### src/rtl/maple_pkg.sv
// Shared types and constants for the Maple bus receiver.
package maple_pkg;

  typedef enum logic [2:0] {
    ST_HUNT,
    ST_IDLE,
    ST_START,
    ST_DATA,
    ST_END
  } state_t;

  typedef enum logic {
    PH_A,
    PH_B
  } phase_t;

  typedef enum logic [1:0] {
    ERR_EDGE    = 2'd0,
    ERR_START   = 2'd1,
    ERR_ALIGN   = 2'd2,
    ERR_TIMEOUT = 2'd3
  } err_code_t;

  localparam int unsigned START_PULSES = 4;
  localparam int unsigned BYTE_CNT_W   = 11;

endpackage

### src/rtl/maple_edge_sync.sv
// Two-flop synchronizer plus edge detector for one Maple line.
// The fall/rise pulses are registered so that level and edges line up in the
// same cycle; level is the previous-value register.
module maple_edge_sync (
  input  logic clk,
  input  logic rst,
  input  logic in_raw,
  output logic level,
  output logic fall,
  output logic rise
);

  logic s1_q, s2_q, prev_q;
  logic fall_q, rise_q;
  logic fall_d, rise_d;

  // Edge detection between the synced level and its previous value.
  always_comb begin
    fall_d = prev_q & ~s2_q;
    rise_d = ~prev_q & s2_q;
  end

  // Synchronizer chain and registered edge pulses; idle line is high.
  always_ff @(posedge clk) begin
    if (rst) begin
      s1_q   <= 1'b1;
      s2_q   <= 1'b1;
      prev_q <= 1'b1;
      fall_q <= 1'b0;
      rise_q <= 1'b0;
    end else begin
      s1_q   <= in_raw;
      s2_q   <= s1_q;
      prev_q <= s2_q;
      fall_q <= fall_d;
      rise_q <= rise_d;
    end
  end

  assign level = prev_q;
  assign fall  = fall_q;
  assign rise  = rise_q;

endmodule

### src/rtl/maple_rx.sv
// Maple bus receiver: start-pattern detection, two-phase data decoding,
// end-pattern detection and error reporting.
// Optional feature: define MAPLE_RX_CHECKSUM_EN to build the running XOR
// check that drives checksum_ok; otherwise checksum_ok is tied low.
module maple_rx
  import maple_pkg::*;
#(
  parameter int unsigned TIMEOUT_CYCLES = 4096,
  parameter int unsigned IDLE_MIN       = 32
) (
  input  logic                  clk,
  input  logic                  rst,
  input  logic                  enable,
  input  logic                  in_p1,
  input  logic                  in_p5,
  output logic [7:0]            rx_data,
  output logic                  rx_valid,
  output logic                  frame_start,
  output logic                  frame_end,
  output logic                  err,
  output logic [1:0]            err_code,
  output logic [BYTE_CNT_W-1:0] byte_count,
  output logic                  busy,
  output logic                  checksum_ok
);

  localparam int unsigned TCNT_W = (TIMEOUT_CYCLES > 2) ? $clog2(TIMEOUT_CYCLES) : 1;
  localparam int unsigned IDLE_W = (IDLE_MIN > 2) ? $clog2(IDLE_MIN) : 1;
  localparam logic [TCNT_W-1:0] TCNT_LAST = TCNT_W'(TIMEOUT_CYCLES - 1);
  localparam logic [IDLE_W-1:0] IDLE_LAST = IDLE_W'(IDLE_MIN - 1);

  logic l1, l5, fall1, fall5, rise1, rise5;

  maple_edge_sync u_sync_p1 (
    .clk   (clk),
    .rst   (rst),
    .in_raw(in_p1),
    .level (l1),
    .fall  (fall1),
    .rise  (rise1)
  );

  maple_edge_sync u_sync_p5 (
    .clk   (clk),
    .rst   (rst),
    .in_raw(in_p5),
    .level (l5),
    .fall  (fall5),
    .rise  (rise5)
  );

  state_t                  state_q, state_d;
  phase_t                  phase_q, phase_d;
  logic [2:0]              pcnt_q, pcnt_d;
  logic [2:0]              bit_cnt_q, bit_cnt_d;
  logic [7:0]              shreg_q, shreg_d;
  logic [7:0]              rx_data_q, rx_data_d;
  logic                    rx_valid_q, rx_valid_d;
  logic                    frame_start_q, frame_start_d;
  logic                    frame_end_q, frame_end_d;
  logic                    err_q, err_d;
  err_code_t               err_code_q, err_code_d;
  logic [BYTE_CNT_W-1:0]   byte_count_q, byte_count_d;
  logic                    busy_q, busy_d;
  logic [IDLE_W-1:0]       idle_cnt_q, idle_cnt_d;
  logic [TCNT_W-1:0]       tcnt_q, tcnt_d;

  logic      any_edge;
  logic      raise;
  err_code_t raise_code;
  logic      shift_en;
  logic      shift_bit;

  // Next-state and output decode; errors and bit shifts are collected as
  // flags and applied once after the state case so every path shares them.
  always_comb begin
    state_d       = state_q;
    phase_d       = phase_q;
    pcnt_d        = pcnt_q;
    bit_cnt_d     = bit_cnt_q;
    shreg_d       = shreg_q;
    rx_data_d     = rx_data_q;
    err_code_d    = err_code_q;
    byte_count_d  = byte_count_q;
    idle_cnt_d    = '0;
    rx_valid_d    = 1'b0;
    frame_start_d = 1'b0;
    frame_end_d   = 1'b0;
    err_d         = 1'b0;
    raise         = 1'b0;
    raise_code    = ERR_EDGE;
    shift_en      = 1'b0;
    shift_bit     = 1'b0;

    any_edge = fall1 | fall5 | rise1 | rise5;
    if (state_q == ST_HUNT || state_q == ST_IDLE || any_edge) begin
      tcnt_d = '0;
    end else begin
      tcnt_d = tcnt_q + TCNT_W'(1);
    end

    if (!enable) begin
      state_d = ST_HUNT;
    end else begin
      unique case (state_q)
        ST_HUNT: begin
          if (l1 && l5) begin
            if (idle_cnt_q == IDLE_LAST) begin
              state_d = ST_IDLE;
            end else begin
              idle_cnt_d = idle_cnt_q + IDLE_W'(1);
            end
          end
        end
        ST_IDLE: begin
          if (fall1 && l5) begin
            state_d = ST_START;
            pcnt_d  = '0;
          end
        end
        default: begin
          if (fall1 && fall5) begin
            raise      = 1'b1;
            raise_code = ERR_EDGE;
          end else if (!any_edge && tcnt_q == TCNT_LAST) begin
            raise      = 1'b1;
            raise_code = ERR_TIMEOUT;
          end else begin
            case (state_q)
              ST_START: begin
                if (fall5 && pcnt_q != 3'd7) begin
                  pcnt_d = pcnt_q + 3'd1;
                end
                if (rise1) begin
                  if (pcnt_q == 3'(START_PULSES)) begin
                    frame_start_d = 1'b1;
                    byte_count_d  = '0;
                    state_d       = ST_DATA;
                    phase_d       = PH_A;
                    bit_cnt_d     = '0;
                  end else begin
                    raise      = 1'b1;
                    raise_code = ERR_START;
                  end
                end
              end
              ST_DATA: begin
                if (phase_q == PH_A) begin
                  if (fall1) begin
                    shift_en  = 1'b1;
                    shift_bit = l5;
                    phase_d   = PH_B;
                  end
                end else if (fall1 && !l5) begin
                  // End pattern is only legal one bit into a fresh byte.
                  if (bit_cnt_q == 3'd1) begin
                    state_d = ST_END;
                  end else begin
                    raise      = 1'b1;
                    raise_code = ERR_ALIGN;
                  end
                end else if (fall5) begin
                  shift_en  = 1'b1;
                  shift_bit = l1;
                  phase_d   = PH_A;
                end
              end
              ST_END: begin
                if (fall1 || fall5) begin
                  raise      = 1'b1;
                  raise_code = ERR_ALIGN;
                end else if (rise5 && l1) begin
                  frame_end_d = 1'b1;
                  state_d     = ST_IDLE;
                end
              end
              default: ;
            endcase
          end
        end
      endcase
    end

    if (shift_en) begin
      shreg_d   = {shreg_q[6:0], shift_bit};
      bit_cnt_d = bit_cnt_q + 3'd1;
      if (bit_cnt_q == 3'd7) begin
        rx_data_d  = shreg_d;
        rx_valid_d = 1'b1;
        if (byte_count_q != '1) begin
          byte_count_d = byte_count_q + BYTE_CNT_W'(1);
        end
      end
    end

    if (raise) begin
      err_d      = 1'b1;
      err_code_d = raise_code;
      state_d    = ST_HUNT;
    end

    busy_d = (state_d == ST_START) || (state_d == ST_DATA) || (state_d == ST_END);
  end

  // Receiver state and registered outputs.
  always_ff @(posedge clk) begin
    if (rst) begin
      state_q       <= ST_HUNT;
      phase_q       <= PH_A;
      pcnt_q        <= '0;
      bit_cnt_q     <= '0;
      shreg_q       <= '0;
      rx_data_q     <= '0;
      rx_valid_q    <= 1'b0;
      frame_start_q <= 1'b0;
      frame_end_q   <= 1'b0;
      err_q         <= 1'b0;
      err_code_q    <= ERR_EDGE;
      byte_count_q  <= '0;
      busy_q        <= 1'b0;
      idle_cnt_q    <= '0;
      tcnt_q        <= '0;
    end else begin
      state_q       <= state_d;
      phase_q       <= phase_d;
      pcnt_q        <= pcnt_d;
      bit_cnt_q     <= bit_cnt_d;
      shreg_q       <= shreg_d;
      rx_data_q     <= rx_data_d;
      rx_valid_q    <= rx_valid_d;
      frame_start_q <= frame_start_d;
      frame_end_q   <= frame_end_d;
      err_q         <= err_d;
      err_code_q    <= err_code_d;
      byte_count_q  <= byte_count_d;
      busy_q        <= busy_d;
      idle_cnt_q    <= idle_cnt_d;
      tcnt_q        <= tcnt_d;
    end
  end

  assign rx_data     = rx_data_q;
  assign rx_valid    = rx_valid_q;
  assign frame_start = frame_start_q;
  assign frame_end   = frame_end_q;
  assign err         = err_q;
  assign err_code    = err_code_q;
  assign byte_count  = byte_count_q;
  assign busy        = busy_q;

`ifdef MAPLE_RX_CHECKSUM_EN
  logic [7:0] xor_q, xor_d;
  logic       cks_ok_q, cks_ok_d;

  // Running XOR of the frame's bytes, judged when the end pattern completes.
  always_comb begin
    xor_d    = xor_q;
    cks_ok_d = cks_ok_q;
    if (frame_start_d) begin
      xor_d    = '0;
      cks_ok_d = 1'b0;
    end
    if (rx_valid_d) begin
      xor_d = xor_q ^ rx_data_d;
    end
    if (frame_end_d) begin
      cks_ok_d = (xor_q == 8'h00);
    end
  end

  // Checksum state.
  always_ff @(posedge clk) begin
    if (rst) begin
      xor_q    <= '0;
      cks_ok_q <= 1'b0;
    end else begin
      xor_q    <= xor_d;
      cks_ok_q <= cks_ok_d;
    end
  end

  assign checksum_ok = cks_ok_q;
`else
  assign checksum_ok = 1'b0;
`endif

endmodule

### config.mk
export PLATFORM = asap7
export DESIGN_NAME = maple_rx
export DESIGN_NICKNAME = d
export VERILOG_FILES = /design/src/rtl/maple_pkg.sv /design/src/rtl/maple_edge_sync.sv /design/src/rtl/maple_rx.sv
export SDC_FILE = /design/constraint.sdc
export NUM_CORES = 1
export LEC_CHECK = 0
export BUFFER_PORTS_ARGS = -buffer_cell BUFx2_ASAP7_75t_R
export CAP_MARGIN = 20
export CORE_MARGIN = 2
export CORE_UTILIZATION = 29
export CORNER = BC
export DETAILED_ROUTE_END_ITERATION = 10
export PLACE_DENSITY_LB_ADDON = 0.15
export SETUP_SLACK_MARGIN = 15.0
export SLEW_MARGIN = 20
export SYNTH_ARGS = -nofsm -noshare
export SYNTH_HDL_FRONTEND = slang
export SYNTH_SLANG_ARGS = --single-unit
### constraint.sdc
# times in ps, capacitances in fF
create_clock -name clk -period 350 [get_ports clk]
set_input_delay 17.5 -clock clk [delete_from_list [all_inputs] [get_ports clk]]
set_output_delay 17.5 -clock clk [all_outputs]
set_load 5 [all_outputs]
==> results.md, run 1 <==
* Outcome: completed
* Core box area at 169 sq um
* CP Cell Sequence: INVx1 > OR5x1 > AOI211x1 > AOI21x1 > OR2x2 > AO32x1
* R2R setup slack at 81 ps
* Count of final hold-check violations at 0
* Vias at 3371
* VDD IR-drop max at 1780 uV
* Net count, final at 432
* Worst setup path start: state_q[2]$_SDFF_PP0_
* RSZ-0062 raised after global routing: false
* Register area at 20.4 sq um
* Fillcell total at 807
* Max Fclk at 3720 MHz
* Maximum clock path buffer count at 2
* Worst Hold Class: in2reg
* Pin count of the biggest net entering global routing at 23
* CTS tree: built
* Initial Util at 29.5%
* Synth warn at 1
* H-Tree Depth at 3
* Period utilization at 76.8%
* Worst setup path end: byte_count[1]$_SDFF_PP0_
* Final Critical Period at 269 ps
* WP data arrival at 314 ps
* Post-layout utilization of the core at 33.1%
* Multi-input gate area at 25.7 sq um
* N_diodes at 0
* Average cell area after synthesis at 0.126 sq um
* Num CTS Buffers at 9
* Cell variety after synth at 34
* GRT Util Overall at 4.10%
* Leakage dissipation at 35.6 nW
* IO Port Bufs at 30
* Max Cap Viol at 0
* Clk_skew at 3.62 ps
* Initial DRC Count at 102
* Worst Tran Pin Value at 110 ps
* Die Y at 17.1 um
* Number of remaining DRC errors at 0
* Pwr Total at 545 uW
* Clock Latency Late Sink at 48 ps
* Final wirelength at 962 um
* Placer's final routability congestion estimate at 0.555
* DP Area at 53.8 sq um
* DR vias/cell at 6.38
* Worst r2r dst: byte_count[1]$_SDFF_PP0_
* Slew headroom at 65.5%
* Commonest non-fill, non-tap cell in the layout: DFFHQNx1
* Power Density at 9720 mW/mm^2
* Register area share after synthesis at 40.9%
* Mapped Nets at 400
* Vias in the first global route at 3191
* Site Rows at 48
* Max Slew Vio Count at 0
* Pre-antenna DRT Iters at 2
* Final Cell Area at 56.0 sq um
* Resized Gates After CTS at 0
* Final setup violation count at 0
* Io pins at 32
* Setup crit end kind: flop
* Dpl hpwl at 712 um
* Flops & latches, synth at 70
* Setup TNS at 0 ps
* Routed length per instance at 1.82 um
* Required time of the critical path at 395 ps
* Share of cells above drive strength 1 at 31.9%
* First-pass GRT wire length at 1.57 mm
* Reg2Reg Depth at 6
* Antenna-violating nets left at 0
* Die width at 17.1 um
* Sink Count at 70
* Synth Instances at 395
* Die Area at 293 sq um
* CP max-delay cell: DFFHQNx1
* Worst path max stage delay at 63 ps
* Startpoint types: flop
* Cell area after synthesis at 49.9 sq um
* Worst R2R Start: state_q[2]$_SDFF_PP0_
* Area Growth Syn to Fin at 12.2%
* GRT overflow at 0
* Kind of critical path: reg2reg
* Highest-count cells in the layout ignoring fill and taps: DFFHQNx1 (70), INVx1 (52), NAND2x1 (38), BUFx2 (38), AND3x1 (28)
* Critical Path Fanout Max at 10
* Clock transition at path regs at 18 ps
* Root Buffer: BUFx4
[critical path, delay by kind of cell, from the launching register on]
kind            cells  cell delay (ps)
flops               1               63
compound gates      3              103
simple gates        2               66
buf+inv             1               32
[cell usage after synthesis]
cell       n  area, sq um
BUFx3      2        0.175
AOI21x1    9         1.05
AND2x4     1        0.146
DFFHQNx1  70         20.4
AND3x1    28         2.45
AND4x1     8        0.816
XOR2x2     4        0.642
AO221x1    1        0.146
AND2x2    20         1.75
OA211x2   22         2.57
OR3x2      1        0.102
TIELOx1    1       0.0437
AO211x2    1        0.233
OR2x2     17         1.49
INVx1     52         2.27
OAI21x1    8        0.933
BUFx6f     1        0.146
OA21x2    11         1.12
AOI22x1    1        0.146
AO32x1     4        0.467
OR4x1     10         1.02
AND5x1     2        0.233
NOR2x1     9        0.787
AO21x1    22         1.92
BUFx2     16         1.17
OR3x1     19         1.66
OR5x1      4        0.467
OA222x2    1        0.175
AOI211x1   7         1.22
OA33x2     1        0.146
AND3x2     1        0.102
NAND2x1   38         3.32
OA31x2     2        0.437
NAND3x1    1        0.160
[metal layers]
| layer | vias up | wire, um | global-route usage [%] |
|---|---|---|---|
| M1 | 1422 | - | - |
| M2 | 1814 | 420 | 9.11 |
| M3 | 103 | 458 | 7.74 |
| M4 | 32 | 61 | 1.77 |
| M5 | 0 | 23 | 1.42 |
| M6 | 0 | 0 | 0 |
| M7 | - | 0 | 0 |
[what timing repair did]
action / in CTS / in global routing
setup buffers: 0 / 0
setup endpoints to repair: 0 / 0
endpoints found under the hold margin: 3 / 0
hold buffers: 6 / 0
[flip-flops by register name, summed over array words and instances, names as in the netlist, 2 cells and up]
signal      count
pcnt_q          3
shreg_q         7
bit_cnt_q       3
tcnt_q         12
rx_data         8
byte_count     11
idle_cnt_q      5
err_code        2
state_q         3
[area by class of cell]
type	instances	area share, %
Multi-Input combinational cell	253	45.9
Clock inverter	2	0.260
Timing Repair Buffer	40	5.31
Inverter	52	4.06
Tap cell	96	5.00
Sequential cell	70	36.4
Clock buffer	14	2.94
Tie cell	1	0.0781
[worst min path at each step]
stage / cells after the start / start / end / slack, ps
after CTS: 3 / rst / byte_count[5]$_SDFF_PP0_ / 2
after detailed placement: 1 / u_sync_p5.s1_q$_SDFF_PP1_ / u_sync_p5.s2_q$_SDFF_PP1_ / 31
after floorplan: 1 / enable / state_q[0]$_SDFF_PP0_ / 17
after global placement: 1 / u_sync_p5.s1_q$_SDFF_PP1_ / u_sync_p5.s2_q$_SDFF_PP1_ / 30
final: 3 / rst / byte_count[5]$_SDFF_PP0_ / 3
after global routing: 3 / rst / byte_count[5]$_SDFF_PP0_ / 2
[logic make-up after synthesis]
group | synth area share (%)
AOI/OAI and AO/OA | 21.2
DFF | 40.9
other | 0.0876
buffers and inverters | 7.53
and+or+nand+nor | 29.1
xor gates and xnor gates | 1.28
[stage by stage]
stage,setup slack (ps),hold slack (ps),cells
CTS,80.6,2.36,528
detailed placement,76.7,30.6,506
global route,68.4,2.24,528
global placement,80.1,30.5,506
finish,81.3,3.45,528
floorplan,120,17.0,395
[where the power goes]
part	switching [mW]	internal (mW)
combinational	0.00889	0.00629
clock	0.108	0.117
sequential	0.00243	0.302
total	0.120	0.425
Note: power is estimated with default switching activity, not from simulation.
==> run 2, diff against run 1 <==
==> constraint.sdc (replaced) <==
# times in ps, capacitances in fF
create_clock -name clk -period 254 [get_ports clk]
set_input_delay 12.7 -clock clk [delete_from_list [all_inputs] [get_ports clk]]
set_output_delay 12.7 -clock clk [all_outputs]
set_load 5 [all_outputs]
==> results.md, run 2 (synthesized netlist as in run 1, its figures left out) <==
* Kind of critical path: reg2reg (unchanged)
* CP Cell Sequence: OR3x2 > OR4x1 > OR4x1 > AOI21x1 > BUFx3 > OAI21x1 > AOI21x1 (was INVx1 > OR5x1 > AOI211x1 > AOI21x1 > OR2x2 > AO32x1)
* GRT Util Overall at 4.17% (was 4.10%)
* Highest-count cells in the layout ignoring fill and taps: DFFHQNx1 (70), INVx1 (52), BUFx2 (40), NAND2x1 (38), AND3x1 (28) (was DFFHQNx1 (70), INVx1 (52), NAND2x1 (38), BUFx2 (38), AND3x1 (28))
* Sink Count at 70 (unchanged)
* Routed wl M4 at 56 um (was 61 um)
* WP data arrival at 267 ps (was 314 ps)
* N_diodes at 0 (unchanged)
* GRT overflow at 0 (unchanged)
* Max Slew Vio Count at 0 (unchanged)
* Required time of the critical path at 290 ps (was 395 ps)
* Startpoint types: flop (unchanged)
* Worst R2R Start: byte_count[1]$_SDFF_PP0_ (was state_q[2]$_SDFF_PP0_)
* Net count, final at 451 (was 432)
* Site Rows at 48 (unchanged)
* Share of cells above drive strength 1 at 34.8% (was 31.9%)
* Number of remaining DRC errors at 0 (unchanged)
* Routed length per instance at 1.80 um (was 1.82 um)
* Setup TNS at 0 ps (unchanged)
* Dpl hpwl at 736 um (was 712 um)
* Slew headroom at 76.4% (was 65.5%)
* Top reg by flops: tcnt_q (unchanged)
* DR WL M3 at 461 um (was 458 um)
* Initial Util at 29.5% (unchanged)
* Gr busiest metal: M2 (unchanged)
* Initial DRC Count at 112 (was 102)
* Clock Latency Late Sink at 47 ps (was 48 ps)
* Power Density at 14900 mW/mm^2 (was 9720 mW/mm^2)
* CTS tree: built (unchanged)
* Maximum clock path buffer count at 2 (unchanged)
* VDD IR-drop max at 5450 uV (was 1780 uV)
* Die Y at 17.1 um (unchanged)
* Core box area at 169 sq um (unchanged)
* Final Cell Area at 58.5 sq um (was 56.0 sq um)
* Pre-antenna DRT Iters at 4 (was 2)
* GR Util M4 at 1.61% (was 1.77%)
* Final setup violation count at 0 (unchanged)
* RSZ-0062 raised after global routing: false (unchanged)
* Resized Gates After CTS at 0 (unchanged)
* Clock transition at path regs at 17 ps (was 18 ps)
* Placer's final routability congestion estimate at 0.567 (was 0.555)
* First-pass GRT wire length at 1.61 mm (was 1.57 mm)
* Num CTS Buffers at 9 (unchanged)
* H-Tree Depth at 3 (unchanged)
* R2R setup slack at 23 ps (was 81 ps)
* Wl on M2 at 443 um (was 420 um)
* Area Growth Syn to Fin at 17.2% (was 12.2%)
* Max Fclk at 4330 MHz (was 3720 MHz)
* Io pins at 32 (unchanged)
* Worst setup path start: byte_count[1]$_SDFF_PP0_ (was state_q[2]$_SDFF_PP0_)
* Worst Hold Class: in2reg (unchanged)
* Outcome: completed (unchanged)
* Final Critical Period at 231 ps (was 269 ps)
* CP max-delay cell: DFFHQNx1 (unchanged)
* Worst path max stage delay at 45 ps (was 63 ps)
* DR vias/cell at 6.37 (was 6.38)
* Vias at 3483 (was 3371)
* Period utilization at 90.9% (was 76.8%)
* DP Area at 55.1 sq um (was 53.8 sq um)
* Hold_sp: rst (unchanged)
* Pin count of the biggest net entering global routing at 35 (was 23)
* Max Cap Viol at 0 (unchanged)
* Commonest non-fill, non-tap cell in the layout: DFFHQNx1 (unchanged)
* Count of final hold-check violations at 0 (unchanged)
* Antenna-violating nets left at 0 (unchanged)
* Max reg flops at 12 (unchanged)
* Clk_skew at 2.70 ps (was 3.62 ps)
* Final wirelength at 983 um (was 962 um)
* IO Port Bufs at 30 (unchanged)
* Vias in the first global route at 3250 (was 3191)
* Die Area at 293 sq um (unchanged)
* GR M2 Demand/Resource at 9.72% (was 9.11%)
* Worst Tran Pin Value at 75.4 ps (was 110 ps)
* Setup crit end kind: flop (unchanged)
* Leakage dissipation at 38.9 nW (was 35.6 nW)
* Die width at 17.1 um (unchanged)
* Critical Path Fanout Max at 9 (was 10)
* Root Buffer: BUFx4 (unchanged)
* Post-layout utilization of the core at 34.5% (was 33.1%)
* M3 Track Usage GR at 7.73% (was 7.74%)
-- run 2: cell count changes in the layout (fill, tap and decap cells not counted) --
cell    before  now
BUFx3        4   18
BUFx12       2    5
BUFx2       38   40
INVx3        2    0
BUFx24       0    1
BUFx4f       1    0
BUFx6f       0    1
INVx5        0    1
-- run 2: cell type report --
type	count	area, sq um
Fill cell	848	111
Multi-Input combinational cell	253	25.7
Sequential cell	70	20.4
Timing Repair Buffer	59	4.64
Tap cell	96	2.80
Clock buffer	15	2.52
Inverter	52	2.27
Clock inverter	1	0.102
Tie cell	1	0.0437
-- run 2: critical path: cells and delay by family (launching register included) --
family | cells | cell delay (ps)
flip-flops | 1 | 45
AND/OR/NAND/NOR | 3 | 106
AO/OA/AOI/OAI | 3 | 47
buffers and inverters | 1 | 21
-- run 2: report_power, final --
part	internal [mW]	switching (mW)	leakage (nW)
sequential	0.416	0.00254	11.4
clock	0.271	0.157	2.36
combinational	0.00957	0.0135	25.2
-- run 2: repair_timing --
action	4_1_cts	5_1_grt
hold buffers	10	0
setup buffers	0	1
endpoints found under the hold margin	15	0
endpoints found under the setup margin	0	1
-- run 2: path summary, 6_finish.rpt --
check,endpoint,depth (start not counted)
hold reg to reg,u_sync_p5.s2_q$_SDFF_PP1_,1
hold / removal,err$_SDFF_PP0_,4
setup reg to reg,byte_count[5]$_SDFF_PP0_,7
setup / recovery,byte_count[5]$_SDFF_PP0_,7
-- run 2: per-stage QoR --
step / total power, mW / hold WS, ps / instances / setup WS [ps]
finish: 0.870 / 6.87 / 547 / 23.2
global route: 0.892 / 6.40 / 547 / 15.4
CTS: 0.878 / 5.82 / 546 / 22.1
detailed placement: 0.455 / 28.8 / 520 / 17.3
global placement: 0.455 / 28.8 / 520 / 21.7
floorplan: 0.451 / 12.2 / 395 / 23.7
-- run 2: layer usage --
| layer | part of all wire, % | vias up |
|---|---|---|
| M2 | 45 | 1869 |
| M7 | 0 | - |
| M6 | 0 | 0 |
| M4 | 5.7 | 29 |
| M1 | - | 1460 |
| M3 | 47 | 125 |
| M5 | 2.1 | 0 |
==> run 3, diff against run 2 <==
==> constraint.sdc (replaced) <==
# times in ps, capacitances in fF
create_clock -name clk -period 254 [get_ports clk]
set_input_delay 0 -clock clk [delete_from_list [all_inputs] [get_ports clk]]
set_output_delay 0 -clock clk [all_outputs]
set_load 5 [all_outputs]
==> results.md, run 3 (synthesized netlist as in run 1, its figures left out) <==
* Pwr Total at 833 uW (was 870 uW)
* Cell internal pwr at 657 uW (was 697 uW)
* Leakage dissipation at 38.8 nW (was 38.9 nW)
* Antenna-violating nets left at 0 (unchanged)
* IO Port Bufs at 30 (unchanged)
* Hold_sp: rst (unchanged)
* Site Rows at 48 (unchanged)
* Period utilization at 91.1% (was 90.9%)
* Pre-antenna DRT Iters at 4 (unchanged)
* Crit-path leading delay family: simple AND/OR/NAND/NOR gates (unchanged)
* Worst R2R Start: byte_count[0]$_SDFF_PP0_ (was byte_count[1]$_SDFF_PP0_)
* Commonest non-fill, non-tap cell in the layout: DFFHQNx1 (unchanged)
* Required time of the critical path at 289 ps (was 290 ps)
* Worst Tran Pin Value at 73.9 ps (was 75.4 ps)
* Setup crit end kind: flop (unchanged)
* CTS tree: built (unchanged)
* Startpoint types: flop (unchanged)
* Clock transition at path regs at 18 ps (was 17 ps)
* Clk_skew at 3.53 ps (was 2.70 ps)
* Max Slew Vio Count at 0 (unchanged)
* WP depth at 7 (unchanged)
* First-pass GRT wire length at 1.62 mm (was 1.61 mm)
* CP bufs+invs at 1 (unchanged)
* DP Area at 55.0 sq um (was 55.1 sq um)
* Die Y at 17.1 um (unchanged)
* Core box area at 169 sq um (unchanged)
* Die width at 17.1 um (unchanged)
* Critical Path Fanout Max at 9 (unchanged)
* Switching share of power at 21.2% (was 19.8%)
* RSZ-0062 raised after global routing: false (unchanged)
* Die Area at 293 sq um (unchanged)
* GRT overflow at 0 (unchanged)
* H-Tree Depth at 3 (unchanged)
* Net count, final at 455 (was 451)
* Root Buffer: BUFx4 (unchanged)
* CP Cell Sequence: OR3x2 > OR4x1 > OR4x1 > AOI21x1 > BUFx3 > OAI21x1 > AOI21x1 (unchanged)
* Power Density at 14200 mW/mm^2 (was 14900 mW/mm^2)
* Kind of critical path: reg2reg (unchanged)
* Maximum clock path buffer count at 2 (unchanged)
* Worst path max stage delay at 45 ps (about the same)
* Clock Latency Late Sink at 48 ps (was 47 ps)
* Logic pwr share at 2.9% (was 2.7%)
* Sink Count at 70 (unchanged)
* CP max-delay cell: DFFHQNx1 (unchanged)
* Final wirelength at 1.00 mm (was 983 um)
* Hold depth at 6 (was 4)
* Worst setup path start: byte_count[0]$_SDFF_PP0_ (was byte_count[1]$_SDFF_PP0_)
* Area Growth Syn to Fin at 17.2% (unchanged)
* Io pins at 32 (unchanged)
* Reg power frac at 50.2% (was 48.1%)
* N_diodes at 0 (unchanged)
* Routed length per instance at 1.81 um (was 1.80 um)
* Num CTS Buffers at 9 (unchanged)
* Final Cell Area at 58.5 sq um (unchanged)
* DR vias/cell at 6.39 (was 6.37)
* Setup TNS at 0 ps (unchanged)
* Highest-count cells in the layout ignoring fill and taps: DFFHQNx1 (70), INVx1 (52), BUFx2 (45), NAND2x1 (38), AND3x1 (28) (was DFFHQNx1 (70), INVx1 (52), BUFx2 (40), NAND2x1 (38), AND3x1 (28))
* Psw at 177 uW (was 173 uW)
* Initial DRC Count at 124 (was 112)
* Final setup violation count at 0 (unchanged)
* Slew headroom at 76.9% (was 76.4%)
* Max Fclk at 4320 MHz (was 4330 MHz)
* Share of cells above drive strength 1 at 35.4% (was 34.8%)
* Max reg flops at 12 (unchanged)
* Reg2Reg Depth at 7 (unchanged)
* Max Cap Viol at 0 (unchanged)
* Min Hold Slack at 6.85 ps (was 6.87 ps)
* Dpl hpwl at 727 um (was 736 um)
* Post-layout utilization of the core at 34.5% (unchanged)
* Clock Power Share at 46.8% (was 49.2%)
* WP data arrival at 266 ps (was 267 ps)
* Outcome: completed (unchanged)
* Final Critical Period at 231 ps (about the same)
* Pin count of the biggest net entering global routing at 35 (unchanged)
* Vias at 3519 (was 3483)
* Count of final hold-check violations at 0 (unchanged)
* Worst Hold Class: in2reg (unchanged)
* Initial Util at 29.5% (unchanged)
* Number of remaining DRC errors at 0 (unchanged)
* VDD IR-drop max at 4060 uV (was 5450 uV)
* Fillcell total at 852 (was 848)
* Placer's final routability congestion estimate at 0.573 (was 0.567)
* GRT Util Overall at 4.21% (was 4.17%)
* Top reg by flops: tcnt_q (unchanged)
* Vias in the first global route at 3237 (was 3250)
## run 3: cell types whose count changed in the layout (fill, tap and decap cells not counted)
cell,previous run,this run
BUFx2,40,45
BUFx4f,0,1
INVx3,0,1
BUFx12,5,3
BUFx3,18,17
## run 3: routing by layer
metal / share of wire (%) / up-vias / GRT usage (%) / wire length (um)
M2: 45 / 1890 / 9.74 / 451
M1: - / 1468 / - / -
M5: 2.2 / 0 / 1.23 / 22
M4: 5.8 / 29 / 1.64 / 58
M6: 0 / 0 / 0 / 0
M3: 47 / 132 / 7.91 / 467
M7: 0 / - / 0 / 0
## run 3: worst min-delay path: cells and delay by family
| kind | cells | cell delay, ps |
|---|---|---|
| buffers and inverters | 4 | 41 |
| AND/OR/NAND/NOR | 1 | 13 |
| AO/OA/AOI/OAI | 1 | 12 |
## run 3: final timing paths
kind	end	slack, ps
worst max-delay path	byte_count[5]$_SDFF_PP0_	23
worst min-delay path	byte_count[2]$_SDFF_PP0_	7
worst max register to register	byte_count[5]$_SDFF_PP0_	23
worst min register to register	u_sync_p1.s2_q$_SDFF_PP1_	30
## run 3: power by group through the flow
stage	Clock [mW]	Sequential [mW]	Combinational (mW)
after floorplan	0	0.434	0.0173
after global routing	0.410	0.418	0.0262
final	0.390	0.418	0.0245
after detailed placement	0	0.434	0.0199
after CTS	0.398	0.418	0.0247
after global placement	0	0.434	0.0199
## run 3: through the flow
step	setup slack, ps	cells
final	22.7	551
after global routing	15.1	551
after CTS	23.2	550
after detailed placement	18.6	519
after global placement	21.4	519
after floorplan	23.7	395
## run 3: timing repair
item,in CTS,in global routing
setup buffers,0,1
hold buffers,15,0
gates resized for setup,0,0
hold endpoints to repair,18,0
endpoints found under the setup margin,0,1
## run 3: layout make-up
class | instances | area (sq um) | area share (%)
multi-input combinational | 253 | 25.7 | 44.0
clock buffer | 14 | 2.17 | 3.71
sequential | 70 | 20.4 | 34.9
inverter | 52 | 2.27 | 3.89
clock inverter | 2 | 0.175 | 0.299
tap | 96 | 2.80 | 4.78
tie | 1 | 0.0437 | 0.0748
timing repair buffer | 63 | 4.91 | 8.40
